==> config.mk <==
export PLATFORM = asap7
export DESIGN_NAME = enum_range_seq
export DESIGN_NICKNAME = d
export VERILOG_FILES = /design/src/rtl/enum_range_seq.sv
export SDC_FILE = /design/constraint.sdc
export NUM_CORES = 1
export LEC_CHECK = 0
export BUFFER_PORTS_ARGS = -buffer_cell BUFx4_ASAP7_75t_R
export CAP_MARGIN = 20
export CORE_ASPECT_RATIO = 1.1
export CORE_UTILIZATION = 50
export CORNER = WC
export CTS_CLUSTER_SIZE = 12
export DETAILED_ROUTE_END_ITERATION = 7
export PLACE_DENSITY = 0.79
export SETUP_SLACK_MARGIN = 2.0
export SYNTH_ARGS = -nofsm -noshare
export SYNTH_HDL_FRONTEND = slang
export SYNTH_SLANG_ARGS = --single-unit
==> constraint.sdc <==
# times in ps, capacitances in fF
create_clock -name clk -period 1360 [get_ports clk]
set_clock_uncertainty 15 [all_clocks]
set_input_delay 0 -clock clk [delete_from_list [all_inputs] [get_ports clk]]
set_output_delay 0 -clock clk [all_outputs]
set_load 5 [all_outputs]
==> src/rtl/enum_range_seq.sv <==
// enum_range_seq
//   Burst sequencer. A seed is accepted on a valid/ready input, then four
//   beats seed+0..seed+3 are emitted, followed by two wait cycles and a
//   one-cycle done pulse. The FSM state type is declared with enum name
//   ranges, so the members BEAT0..BEAT3, WAIT2 and WAIT1 come from range
//   expansion. Those expanded names are the ones used in every case item,
//   every transition and every output decode.
//
//   Handshakes: a transfer happens on a rising clk edge where valid and
//   ready are both high. The producer holds valid and data stable until
//   that edge. Valid never depends on ready.
//
//   Optional feature (macro ENUM_RANGE_SEQ_ABORT_EN):
//     This macro adds an abort input and an aborted output. Asserting
//     abort in any BEAT or WAIT state sends the FSM to DONE on the next
//     cycle, and aborted is raised together with done. When abort and
//     out_ready are high in the same cycle, abort wins.
//
// Ports
//   clk          in   1       rising-edge clock
//   rst          in   1       synchronous active-high reset
//   start_valid  in   1       seed offered
//   start_ready  out  1       seed accepted (high only in IDLE)
//   start_data   in   DATA_W  seed value
//   out_valid    out  1       beat valid
//   out_ready    in   1       downstream accepts beat
//   out_data     out  DATA_W  beat payload (seed + beat index, wrapping)
//   out_last     out  1       final beat of burst
//   busy         out  1       state != IDLE
//   done         out  1       one-cycle pulse in DONE
//   state_o      out  3       raw state encoding
//   abort        in   1       (ABORT_EN only) abort current burst/wait
//   aborted      out  1       (ABORT_EN only) done was reached via abort
module enum_range_seq #(
  parameter int DATA_W = 8
) (
  input  logic              clk,
  input  logic              rst,
  input  logic              start_valid,
  output logic              start_ready,
  input  logic [DATA_W-1:0] start_data,
  output logic              out_valid,
  input  logic              out_ready,
  output logic [DATA_W-1:0] out_data,
  output logic              out_last,
  output logic              busy,
  output logic              done,
`ifdef ENUM_RANGE_SEQ_ABORT_EN
  input  logic              abort,
  output logic              aborted,
`endif
  output logic [2:0]        state_o
);

  // Expands to IDLE=0, BEAT0..BEAT3=1..4, WAIT2=5, WAIT1=6, DONE=7.
  // The wait range is declared descending, so the walk runs WAIT2 then WAIT1.
  typedef enum logic [2:0] { IDLE, BEAT[4], WAIT[2:1], DONE } state_e;

  state_e            state_q, state_d;
  logic [DATA_W-1:0] seed_q;
  logic [DATA_W-1:0] beat_off;
  logic              abort_hit;

`ifdef ENUM_RANGE_SEQ_ABORT_EN
  logic aborted_q;
  // Abort is honoured only while a burst or its wait tail is in progress.
  assign abort_hit = abort && (state_q != IDLE) && (state_q != DONE);
`else
  assign abort_hit = 1'b0;
`endif

  always_ff @(posedge clk) begin
    if (rst) begin
      state_q <= IDLE;
      seed_q  <= '0;
    end else begin
      state_q <= state_d;
      if (state_q == IDLE && start_valid) begin
        seed_q <= start_data;
      end
    end
  end

`ifdef ENUM_RANGE_SEQ_ABORT_EN
  // An abort always lands in DONE, so the flag is valid exactly there.
  always_ff @(posedge clk) begin
    if (rst) begin
      aborted_q <= 1'b0;
    end else begin
      aborted_q <= abort_hit;
    end
  end
  assign aborted = aborted_q;
`endif

  // Next-state logic.
  always_comb begin
    state_d = state_q;
    case (state_q)
      IDLE:    if (start_valid) state_d = BEAT0;
      BEAT0:   if (out_ready)   state_d = BEAT1;
      BEAT1:   if (out_ready)   state_d = BEAT2;
      BEAT2:   if (out_ready)   state_d = BEAT3;
      BEAT3:   if (out_ready)   state_d = WAIT2;
      WAIT2:   state_d = WAIT1;
      WAIT1:   state_d = DONE;
      DONE:    state_d = IDLE;
      default: state_d = IDLE;
    endcase
    if (abort_hit) begin
      state_d = DONE;
    end
  end

  // Output decode. The outputs are a function of the state alone.
  always_comb begin
    start_ready = 1'b0;
    out_valid   = 1'b0;
    out_last    = 1'b0;
    done        = 1'b0;
    beat_off    = '0;
    case (state_q)
      IDLE:  start_ready = 1'b1;
      BEAT0: begin out_valid = 1'b1; beat_off = DATA_W'(0); end
      BEAT1: begin out_valid = 1'b1; beat_off = DATA_W'(1); end
      BEAT2: begin out_valid = 1'b1; beat_off = DATA_W'(2); end
      BEAT3: begin out_valid = 1'b1; beat_off = DATA_W'(3); out_last = 1'b1; end
      DONE:  done = 1'b1;
      default: ;
    endcase
  end

  // The sum is truncated to DATA_W bits, so the beat value wraps modulo 2**DATA_W.
  assign out_data = out_valid ? (seed_q + beat_off) : '0;
  assign busy     = (state_q != IDLE);
  assign state_o  = state_q;

endmodule

; ---- After elaboration in Yosys (flattened, before gate mapping)
; Cells that the tools add are included.
[word_totals]
latchBits = 0
inputBits = 12
word_cells = 32
mem_bits_ro = 0
register_bits = 11
n_memories = 0
ramBits = 0
out_inout_bits = 16
[op_classes]
muxes = 12
bitwise_logic = 0
n_eq_ne = 12
shifts = 0
addsub = 1
order_cmp = 0
reduce_logical = 5
mul = 0
div_mod_pow = 0
[op_table]
columns = op, n
row1 = $pmux W3 S8, 1
row2 = $mux W3, 5
row3 = $eq A3 B3 Y1 const B, 4
row4 = $ne A2 B2 Y1 const B, 5
row5 = $add A8 B8 Y8, 1
row6 = $mux W8, 1
row7 = $eq A3 B2 Y1 const B, 2
row8 = $pmux W2 S3, 1
row9 = $reduce_and A5 Y1, 1
row10 = $mux W1, 4
row11 = $reduce_or A4 Y1, 1
row12 = $eq A3 B1 Y1 const B, 1
row13 = $logic_not A3 Y1, 1
row14 = $reduce_bool A3 Y1, 1
row15 = $logic_and A1 B1 Y1, 1

; ---- Longest topological paths before layout
; Gate-level depths: netlist of the first run.
[logic_depth]
depth_word = 4
depth_mapped = 9
depth_no_buf = 8

; ---- Least setup slack after synthesis of the first run
; No wires, ideal clock.
[synth_timing]
kind = reg2out
startpoint = reg state_q[2], in the netlist state_o[2]
endpoint = out out_data[6]
setup_slack_ps = 825.6
stages_incl_launch_ff = 10
t_arrival_ps = 519.4
required_time_ps = 1345.0
path_buffers = 1
cell_sequence = DFFHQNx1 BUFx2 INVx2 AND2x2 AO21x1 FAx1 OR4x1 OR2x2 NAND2x1 AND3x1
[synth_between]
elab_chain_cells = 4
elab_cells_between_ends = 9
cone_classes = add/sub: 1 / eq/ne: 4 / mux: 3 / reduce/logical: 1
[synth_lines]
columns = item, line_no
row1 = start: declaration, 59  ; state_e state_q, state_d;
row2 = start signal: assignment, 77  ; state_q <= state_d;
row3 = $eq A3 B3 Y1 (tied with other cells), 122  ; case (state_q)
row4 = $pmux W2 S3 or $reduce_or A4 Y1 (tied branches), -
row5 = $add A8 B8 Y8 or $mux W1 (tied branches), "134, 122"
row6 = $mux W8 *, 134  ; assign out_data = out_valid ? (seed_q + beat_off) : '0;
row7 = end: declaration, 44  ; output logic [DATA_W-1:0] out_data,
; Every way passes the cells marked *; elsewhere a longest branch is shown, timed or not.

; ---- Worst setup path in the final report of the first run
[layout_timing]
startpoint = reg state_q[0], in the netlist state_o[0]
endpoint = out out_data[7]
; Same word-level chain as after synthesis.

==> results.cfg, run 1 <==
[clocking]
h-tree-depth = 1
cts_setup_buffers = 0
ctsResizeCount = 0
postCtsHoldBufs = 10
clockBufferDepth = 2
cts_inserted_buffers = 3
clk_pin_slew_ps = 31
cts-root-buf = BUFx2
clock_sinks = 11
clkLatencyLatePin_ps = 59
cts_tree = built

[yosys]
yosysWarnings = 1
yosys.area.top_type = DFFHQNx1
ys_ff_latch = 11
synthTopCellsByCount = DFFHQNx1, NAND2x1, OA211x2, INVx1
synth_ff_type = DFFHQNx1
yosysUniqueCellTypes = 25
yosysTopAreaCellShare_pct = 27.9
syn_area_um2 = 11.5
synth_most_common_cell = DFFHQNx1
syn_avg_cell_area_um2 = 0.121
seq_area_frac_synth_pct = 27.9
postSynthCellCount = 95
async_flop_share_pct = 0
syn_nets = 108
synth_area_leaders = DFFHQNx1, OA211x2, NAND2x1

[hold_path]
hp-start = rst
hp-class = input pin to flop

[floorplan]
die_w_um = 6.57
die_y_um = 7.03
rows = 18
design.core.area_um2 = 22.0
num_io_pins = 28
die_area_um2 = 46.2
start_util_pct = 52.1

[critical_path]
path_cells = AND2x2, AND2x2, AO21x1, FAx1, OR4x1, OR3x1, OAI21x1, AOI21x1, BUFx4
cp_slowest_stage_delay_ps = 125
cp_common_cell = AND2x2
crit_required_ps = 1345
crit_start = state_o[0]
start_kind = flop
cp_max_fo = 10
regToRegStartpoint = state_o[2]
cp-end-kind = output port
criticalPathCategory = flop to output port
cpMaxStageDelayCell = DFFHQNx1
worst_ep_arrival_time_ps = 600

[final_layout]
fillCellCount = 126
antenna_cells = 0
multi_input_area_um2 = 6.08
nets = 135
syn_to_final_growth_pct = 26.9
final_area_um2 = 14.6
drive_gt1_share_pct = 55.4
utilization_pct = 66.1
seq_area_um2 = 3.21

[detailed_routing]
dr_wl_m3_um = 81
drtAntennaViolNets = 0
routed_via_density = 5.18
wl_um = 182
m2Wirelength_um = 73
wl_m4_um = 15
drc = 0
first_pass_iters = 2
dr.max_layer_used = M5
wl_per_cell_um = 1.16
num_vias = 813
drtIter0Drc = 11

[global_routing]
grt_pass1_wl_um = 327
overflow = 0
grt_pass1_vias = 838
grtUsageTotal_pct = 5.48
grt_max_degree = 15

[sta]
setup_viol = 0
hold_viol_final = 0
fmax_mhz = 1630
rsz0062_at_grt = no
slew_headroom_pct = 57.3
fin_crit_ps = 615
worst_slew_pin_slew_ps = 137
fin_crit_sh_pct = 45.2
drv_slew = 0
setup_tns_ps = 0

[place]
place_area_um2 = 13.6
numPortBuffers = 27
place.gp.congestion = 0.465
dp_hpwl_um = 141

[pwr]
seq_power_share_pct = 40.6
pwr-share-clk_pct = 20.3
power_density_nw_per_um2 = 1630
p_sw_share_pct = 32.8
p_leak_nw = 206
comb_power_share_pct = 39.1
p_int_uw = 15.7
irDropWorstVdd_mv = 0.575
switchingPower_uw = 7.78

[run]
cap_viol_max_count = 0

[outcome]
outcome = finished, final reports clean
[layer usage]
layer | up-vias | global-route usage [%]
M7 | - | 0
M4 | 17 | 2.50
M6 | 0 | 0
M5 | 0 | 3.51
M2 | 398 | 11.8
M3 | 44 | 9.39
M1 | 354 | -
[flip-flops by register name (all words and copies together) (netlist names)]
name and cells:
seed_q 8, state_o 3
[cell families after synthesis]
kind of cell / share of synthesized area [%]
AO/OA/AOI/OAI: 20.4
buffers and inverters: 19.2
adder cells (fa/ha/maj): 1.78
XOR/XNOR: 5.58
flip-flops: 27.9
AND/OR/NAND/NOR: 25.1
[path summary, 6_finish.rpt]
path            endpoint  slack [ps]  cells after the start
max          out_data[7]         745                      9
min           state_o[1]           6                      3
max reg2reg    seed_q[7]         990                      4
min reg2reg    seed_q[6]         121                      2
[placed cells by master (no fill, tap or decap)]
cell type,Yosys,routed
XNOR2x2,2,2
AO22x1,1,1
NAND2x1,10,10
OR4x1,1,1
NOR2x1,2,2
OA21x2,2,2
BUFx4,0,27
OR3x1,3,3
OAI21x1,2,2
AND3x2,1,1
XOR2x2,2,2
AND3x1,7,7
NAND2x2,1,1
OA211x2,9,9
BUFx2,3,14
AO21x1,7,7
OR2x2,1,1
INVx2,2,2
INVx1,8,8
DFFHQNx1,11,11
AOI21x1,1,1
AND2x2,6,6
FAx1,1,1
[cell type report]
| cell class | count | area share, % |
|---|---|---|
| Sequential cell | 11 | 22.0 |
| Tap cell | 36 | 7.20 |
| Inverter | 10 | 3.20 |
| Multi-Input combinational cell | 59 | 41.7 |
| Timing Repair Buffer | 37 | 23.9 |
| Clock buffer | 4 | 2.00 |
[per-stage QoR]
step	cells	setup slack [ps]	hold WS (ps)	power (mW)
2_1_floorplan	95	826	22.3	0.0183
3_3_place_gp	143	822	52.5	0.0188
3_5_place_dp	143	812	52.8	0.0189
4_1_cts	157	742	6.25	0.0238
5_1_grt	157	721	7.15	0.0245
6_report	157	745	5.69	0.0237
[worst max-delay path, delay by kind of cell, from the launching register on]
kind	cells	cell delay (ps)
compound gates	3	76
fa+ha+maj	1	53
buf+inv	1	51
flops	1	125
simple gates	4	234
[power groups by stage]
stage	Combinational (mW)	Sequential, mW	Clock [mW]
floorplan	0.00877	0.00954	0
global placement	0.00894	0.00989	0
detailed placement	0.00896	0.00990	0
CTS	0.00935	0.00964	0.00482
global route	0.00973	0.00970	0.00509
finish	0.00927	0.00963	0.00481
(Power assumes the default switching activity.)
==> run 2, diff against run 1 <==
- ABC_AREA: unset -> 1
- PLACE_DENSITY: 0.79 -> 0.78
- clock period: 1360 -> 637 ps (I/O delays scaled with it)
==> run 2 against run 1 <==
Against the previous run:
- global-route usage grew 1.4 points
- sequential power grew to 3.5 times the previous value
- setup slack lost 730 ps
- die area increased by 4.9%
- sequential share of layout area fell by 4.5 points
- routed wire length up 43%
- register-to-register slack got worse by 760 ps
- critical path depth is 3 higher
==> results.cfg, run 2 <==
[run]
cap_viol_max_count = 0

[detailed_routing]
drtAntennaViolNets = 0
routed_via_density = 5.42
drtIter0Drc = 0
wl_um = 260
num_vias = 1089
drc = 0
first_pass_iters = 1
wl_per_cell_um = 1.29

[yosys]
syn_nets = 113
synth_area_leaders = DFFHQNx1, AOI21x1, NOR2x1
synth_ff_type = DFFHQNx1
yosys.area.top_type = DFFHQNx1
yosysTopAreaCellShare_pct = 26.1
async_flop_share_pct = 0
synthTopCellsByCount = AOI21x1, NOR2x1, INVx1, DFFHQNx1, OAI21x1
seq_area_frac_synth_pct = 26.1
syn_avg_cell_area_um2 = 0.123
ys_ff_latch = 11
postSynthCellCount = 100
yosysWarnings = 1
yosysUniqueCellTypes = 21
syn_area_um2 = 12.3

[final_layout]
drive_gt1_share_pct = 52.7
regMostFlops = seed_q
fillCellCount = 118
utilization_pct = 81.0
nets = 179
syn_to_final_growth_pct = 50.4
largest_reg_flops = 8
mostFrequentLayoutCells = BUFx2, BUFx4, NOR2x1, AOI21x1, INVx1
seq_area_um2 = 3.24
multi_input_area_um2 = 7.14
antenna_cells = 0
final_common_cell = BUFx2
stdcell_count = 201

[place]
dp_hpwl_um = 195
place.gp.congestion = 0.501
numPortBuffers = 27
dp.cells = 162

[sta]
fin_crit_ps = 626
fmax_mhz = 1600
setup_tns_ps = 0
fin_crit_sh_pct = 98.2
hold_viol_final = 0
setup_viol = 0
rsz0062_at_grt = yes
worst_slew_pin_slew_ps = 117
slew_headroom_pct = 63.4
drv_slew = 0

[critical_path]
cp-end-kind = output port
cp_max_fo = 4
criticalPathCategory = flop to output port
crit_required_ps = 622
worst_ep_arrival_time_ps = 611
start_kind = flop

[clocking]
clockBufferDepth = 2
h-tree-depth = 1
clk_pin_slew_ps = 34
clkLatencyLatePin_ps = 61
clock_sinks = 11
cts_tree = built
cts-root-buf = BUFx2
cts_inserted_buffers = 3

[floorplan]
design.core.area_um2 = 22.8
die_y_um = 7.20
rows = 18
die_w_um = 6.73
num_io_pins = 28
die_area_um2 = 48.4
start_util_pct = 53.8

[global_routing]
grtUsageTotal_pct = 6.93
overflow = 0
grt_pass1_wl_um = 420
grt_pass1_vias = 1096
grt_max_degree = 17

[pwr]
p_leak_nw = 261
irDropWorstVdd_mv = 4.07
power_density_nw_per_um2 = 7880
total_power_uw = 146

[hold_path]
hp-class = input pin to flop

[outcome]
outcome = finished, final reports clean
## run 2: cell types whose count changed after synthesis, sizes merged, moves of 3 or more
cell and change:
OA211 -9, BUF -10, AO21 -5, NOR2 +13, AND2 -3, OAI21 +8
AOI21 +13, OR3 -3, INV +6
## run 2: what timing repair did
action                     CTS  global route
pin swaps                    1             7
resized for setup            1            10
hold endpoints to repair    11             0
hold buffers                28             0
setup buffers                2             5
setup endpoints to repair    3             3
## run 2: kinds of logic after synthesis
group,after synthesis,share of synthesized area (%)
AND/OR/NAND/NOR,37,28.5
AO/OA/AOI/OAI,30,27.5
buffers and inverters,21,16.3
flip-flops,11,26.1
adder cells (fa/ha/maj),1,1.66
## run 2: per-stage QoR
step / setup slack (ps) / instance area [um2] / hold WS [ps]
3_5_place_dp: 50.0 / 15.4 / 35.3
3_3_place_gp: 61.0 / 15.4 / 34.8
2_1_floorplan: 89.0 / 12.3 / -4.86
4_1_cts: 2.36 / 17.9 / 12.6
5_1_grt: -16.1 / 18.5 / 13.5
6_report: 11.2 / 18.5 / 12.3
## run 2: power breakdown
| part | internal (mW) | switching (mW) |
|---|---|---|
| sequential | 0.0258 | 0.00764 |
| clock | 0.00495 | 0.00586 |
| combinational | 0.0436 | 0.0577 |
| total | 0.0743 | 0.0712 |
## run 2: final timing paths
check	cells past startpoint	to	startpoint	slack, ps
min reg2reg	1	seed_q[1]	seed_q[1]	67
max reg2reg	7	seed_q[1]	state_o[1]	228
max	12	out_data[7]	state_o[1]	11
min	5	state_o[1]	rst	12
## run 2: final cells by class
type,instances,share of cell area (%)
repair buffers,66,31.2
flip-flops and latches,11,17.5
clock buffers,4,1.58
well taps,36,5.68
inverters,16,5.36
multi-input cells,68,38.6
## run 2: metal layers
layer / global-route usage, % / share of wire, % / routed length (um)
M3: 16.5 / 56 / 146
M2: 11.0 / 31 / 81
M5: 2.44 / 3.5 / 9
M4: 3.34 / 8.8 / 23
M6: 0 / 0 / 0
M7: 0 / 0 / 0
## run 2: critical path, cell delays in order, from the launching register on
cell and delay, ps:
DFFHQNx2 128, NAND2x2 32, NOR2x1 25, NOR2x1 30, NOR2x1 31, FAx1 51, NOR2x1 41, NAND2x1 41
NOR2x1 35, NAND3x1 44, AND2x2 38, NOR2x1 19, BUFx6f 32
==> run 3, diff against run 2 <==
- BUFFER_PORTS_ARGS: -buffer_cell BUFx4_ASAP7_75t_R -> unset
- DONT_BUFFER_PORTS: unset -> 1
- PLACE_DENSITY: 0.78 -> 0.68
==> run 3 against run 2 <==
Against the previous run:
- via count is 13% lower
- flip-flop and latch count stayed put
- global-route usage is 0.21 points lower
- sequential share of layout area is 2.9 points higher
- routed wire length is 10% lower
==> results.cfg, run 3 (synthesis gave the netlist of run 2 again) <==
[outcome]
outcome = finished, final reports clean

[hold_path]
holdPathStages = 5
hp-class = input pin to flop
holdPathEnd = seed_q[6]
hp-start = start_data[6]

[global_routing]
grt_max_degree = 17
overflow = 0
grt_pass1_vias = 982
grt_pass1_wl_um = 402
grtUsageTotal_pct = 6.72

[critical_path]
regToRegStartpoint = state_o[1]
reg2reg_depth = 9
cp_slowest_stage_delay_ps = 126
crit_required_ps = 622
criticalPathCategory = flop to output port
path_cells = BUFx2, AOI21x1, NOR2x1, FAx1, NOR2x1, NAND2x1, NOR2x1, NAND3x1, AND2x2, NOR2x1
cp_common_cell = NOR2x1
start_kind = flop
r2r_setup_slack_ps = 164
path_buf_inv = 1
reg2reg_to = seed_q[0]
worst_ep_arrival_time_ps = 594
cpMaxStageDelayCell = DFFHQNx2
cp_max_fo = 5
crit_family = simple AND/OR/NAND/NOR gates
cp-end-kind = output port

[pwr]
irDropWorstVdd_mv = 3.85
power_density_nw_per_um2 = 8210
p_leak_nw = 194

[clocking]
clockBufferDepth = 2
cts_inserted_buffers = 3
clk_pin_slew_ps = 34
clkLatencyLatePin_ps = 60
clock_sinks = 11
cts-root-buf = BUFx2
h-tree-depth = 1
cts_tree = built

[sta]
setup_viol = 0
fin_crit_ps = 609
drv_slew = 0
fmax_mhz = 1640
hold-worst-slack_ps = 3.62
rsz0062_at_grt = no
fin_crit_sh_pct = 95.6
setup_tns_ps = 0
slew_headroom_pct = 46.9
hold_viol_final = 0
worst_slew_pin_slew_ps = 170

[final_layout]
seq_area_um2 = 3.25
largest_reg_flops = 8
fillCellCount = 128
nets = 157
syn_to_final_growth_pct = 29.8
final_common_cell = BUFx2
antenna_cells = 0
mostFrequentLayoutCells = BUFx2, NOR2x1, AOI21x1
regMostFlops = seed_q
drive_gt1_share_pct = 45.5
multi_input_area_um2 = 7.09

[floorplan]
die_w_um = 6.73
num_io_pins = 28
design.core.area_um2 = 22.8
die_y_um = 7.20
start_util_pct = 53.8
die_area_um2 = 48.4
rows = 18

[detailed_routing]
first_pass_iters = 2
routed_via_density = 5.28
m2Wirelength_um = 73
dr_wl_m3_um = 120
drtIter0Drc = 10
drc = 0
num_vias = 946
wl_m4_um = 28
drtAntennaViolNets = 0
wl_um = 233
wl_per_cell_um = 1.30

[place]
dp_hpwl_um = 170
place.gp.congestion = 0.494
numPortBuffers = 0

[run]
cap_viol_max_count = 0
run 3: changes by cell type in the layout (fill, tap and decap cells not counted), sizes merged:
cell / change
BUF: -22
run 3: worst reg2reg max path: stages (launching register included):
cell      delay, ps
DFFHQNx2        126
NAND2x2          39
BUFx2            40
NOR2x2           33
NAND2x2          74
AOI21x1          29
BUFx2            34
OA21x2           24
BUFx2            30
BUFx2            28
run 3: worst max path at each step:
| stage | start | to | cells after the start |
|---|---|---|---|
| finish | state_o[1] | out_data[7] | 10 |
| global route | state_o[1] | out_data[7] | 10 |
| CTS | state_o[1] | out_data[7] | 11 |
| global placement | state_o[0] | out_data[7] | 11 |
| detailed placement | state_o[0] | out_data[7] | 11 |
| floorplan | state_o[1] | out_data[7] | 12 |
run 3: what timing repair did:
action | in CTS | in global routing
setup buffers | 1 | 4
hold buffers | 35 | 0
resized for setup | 2 | 1
pin swaps | 0 | 2
hold endpoints to repair | 11 | 0
endpoints found under the setup margin | 3 | 4
cloned | 0 | 0
run 3: report_power, final:
part           switching (mW)  internal (mW)  total (mW)
combinational          0.0562         0.0311      0.0874
clock                 0.00570        0.00495      0.0106
sequential            0.00690         0.0260      0.0329
total                  0.0688         0.0620       0.131
run 3: layout make-up:
class	instances	area share (%)
Timing Repair Buffer	44	20.6
Multi-Input combinational cell	68	44.4
Clock buffer	4	1.83
Inverter	16	6.22
Tap cell	36	6.58
Sequential cell	11	20.4
run 3: per-layer routing:
layer  GRT usage, %  vias to the layer above  part of all wire [%]
M1                -                      401                     -
M2             11.4                      476                    31
M3             14.5                       50                    52
M4             4.15                       19                    12
M5             2.71                        0                   4.7
M6                0                        0                     0
M7                0                        -                     0
run 3: metrics by stage:
stage / power (mW) / setup WS (ps) / area [um2] / utilization [%] / std cells
floorplan: 0.110 / 89.0 / 12.3 / - / 100
global placement: 0.108 / 71.8 / 12.6 / 55.3 / 135
detailed placement: 0.109 / 64.0 / 12.6 / 55.3 / 135
CTS: 0.128 / 5.82 / 15.6 / 68.2 / 175
global route: 0.136 / 3.01 / 16.0 / 69.9 / 179
finish: 0.131 / 28.0 / 16.0 / 69.9 / 179
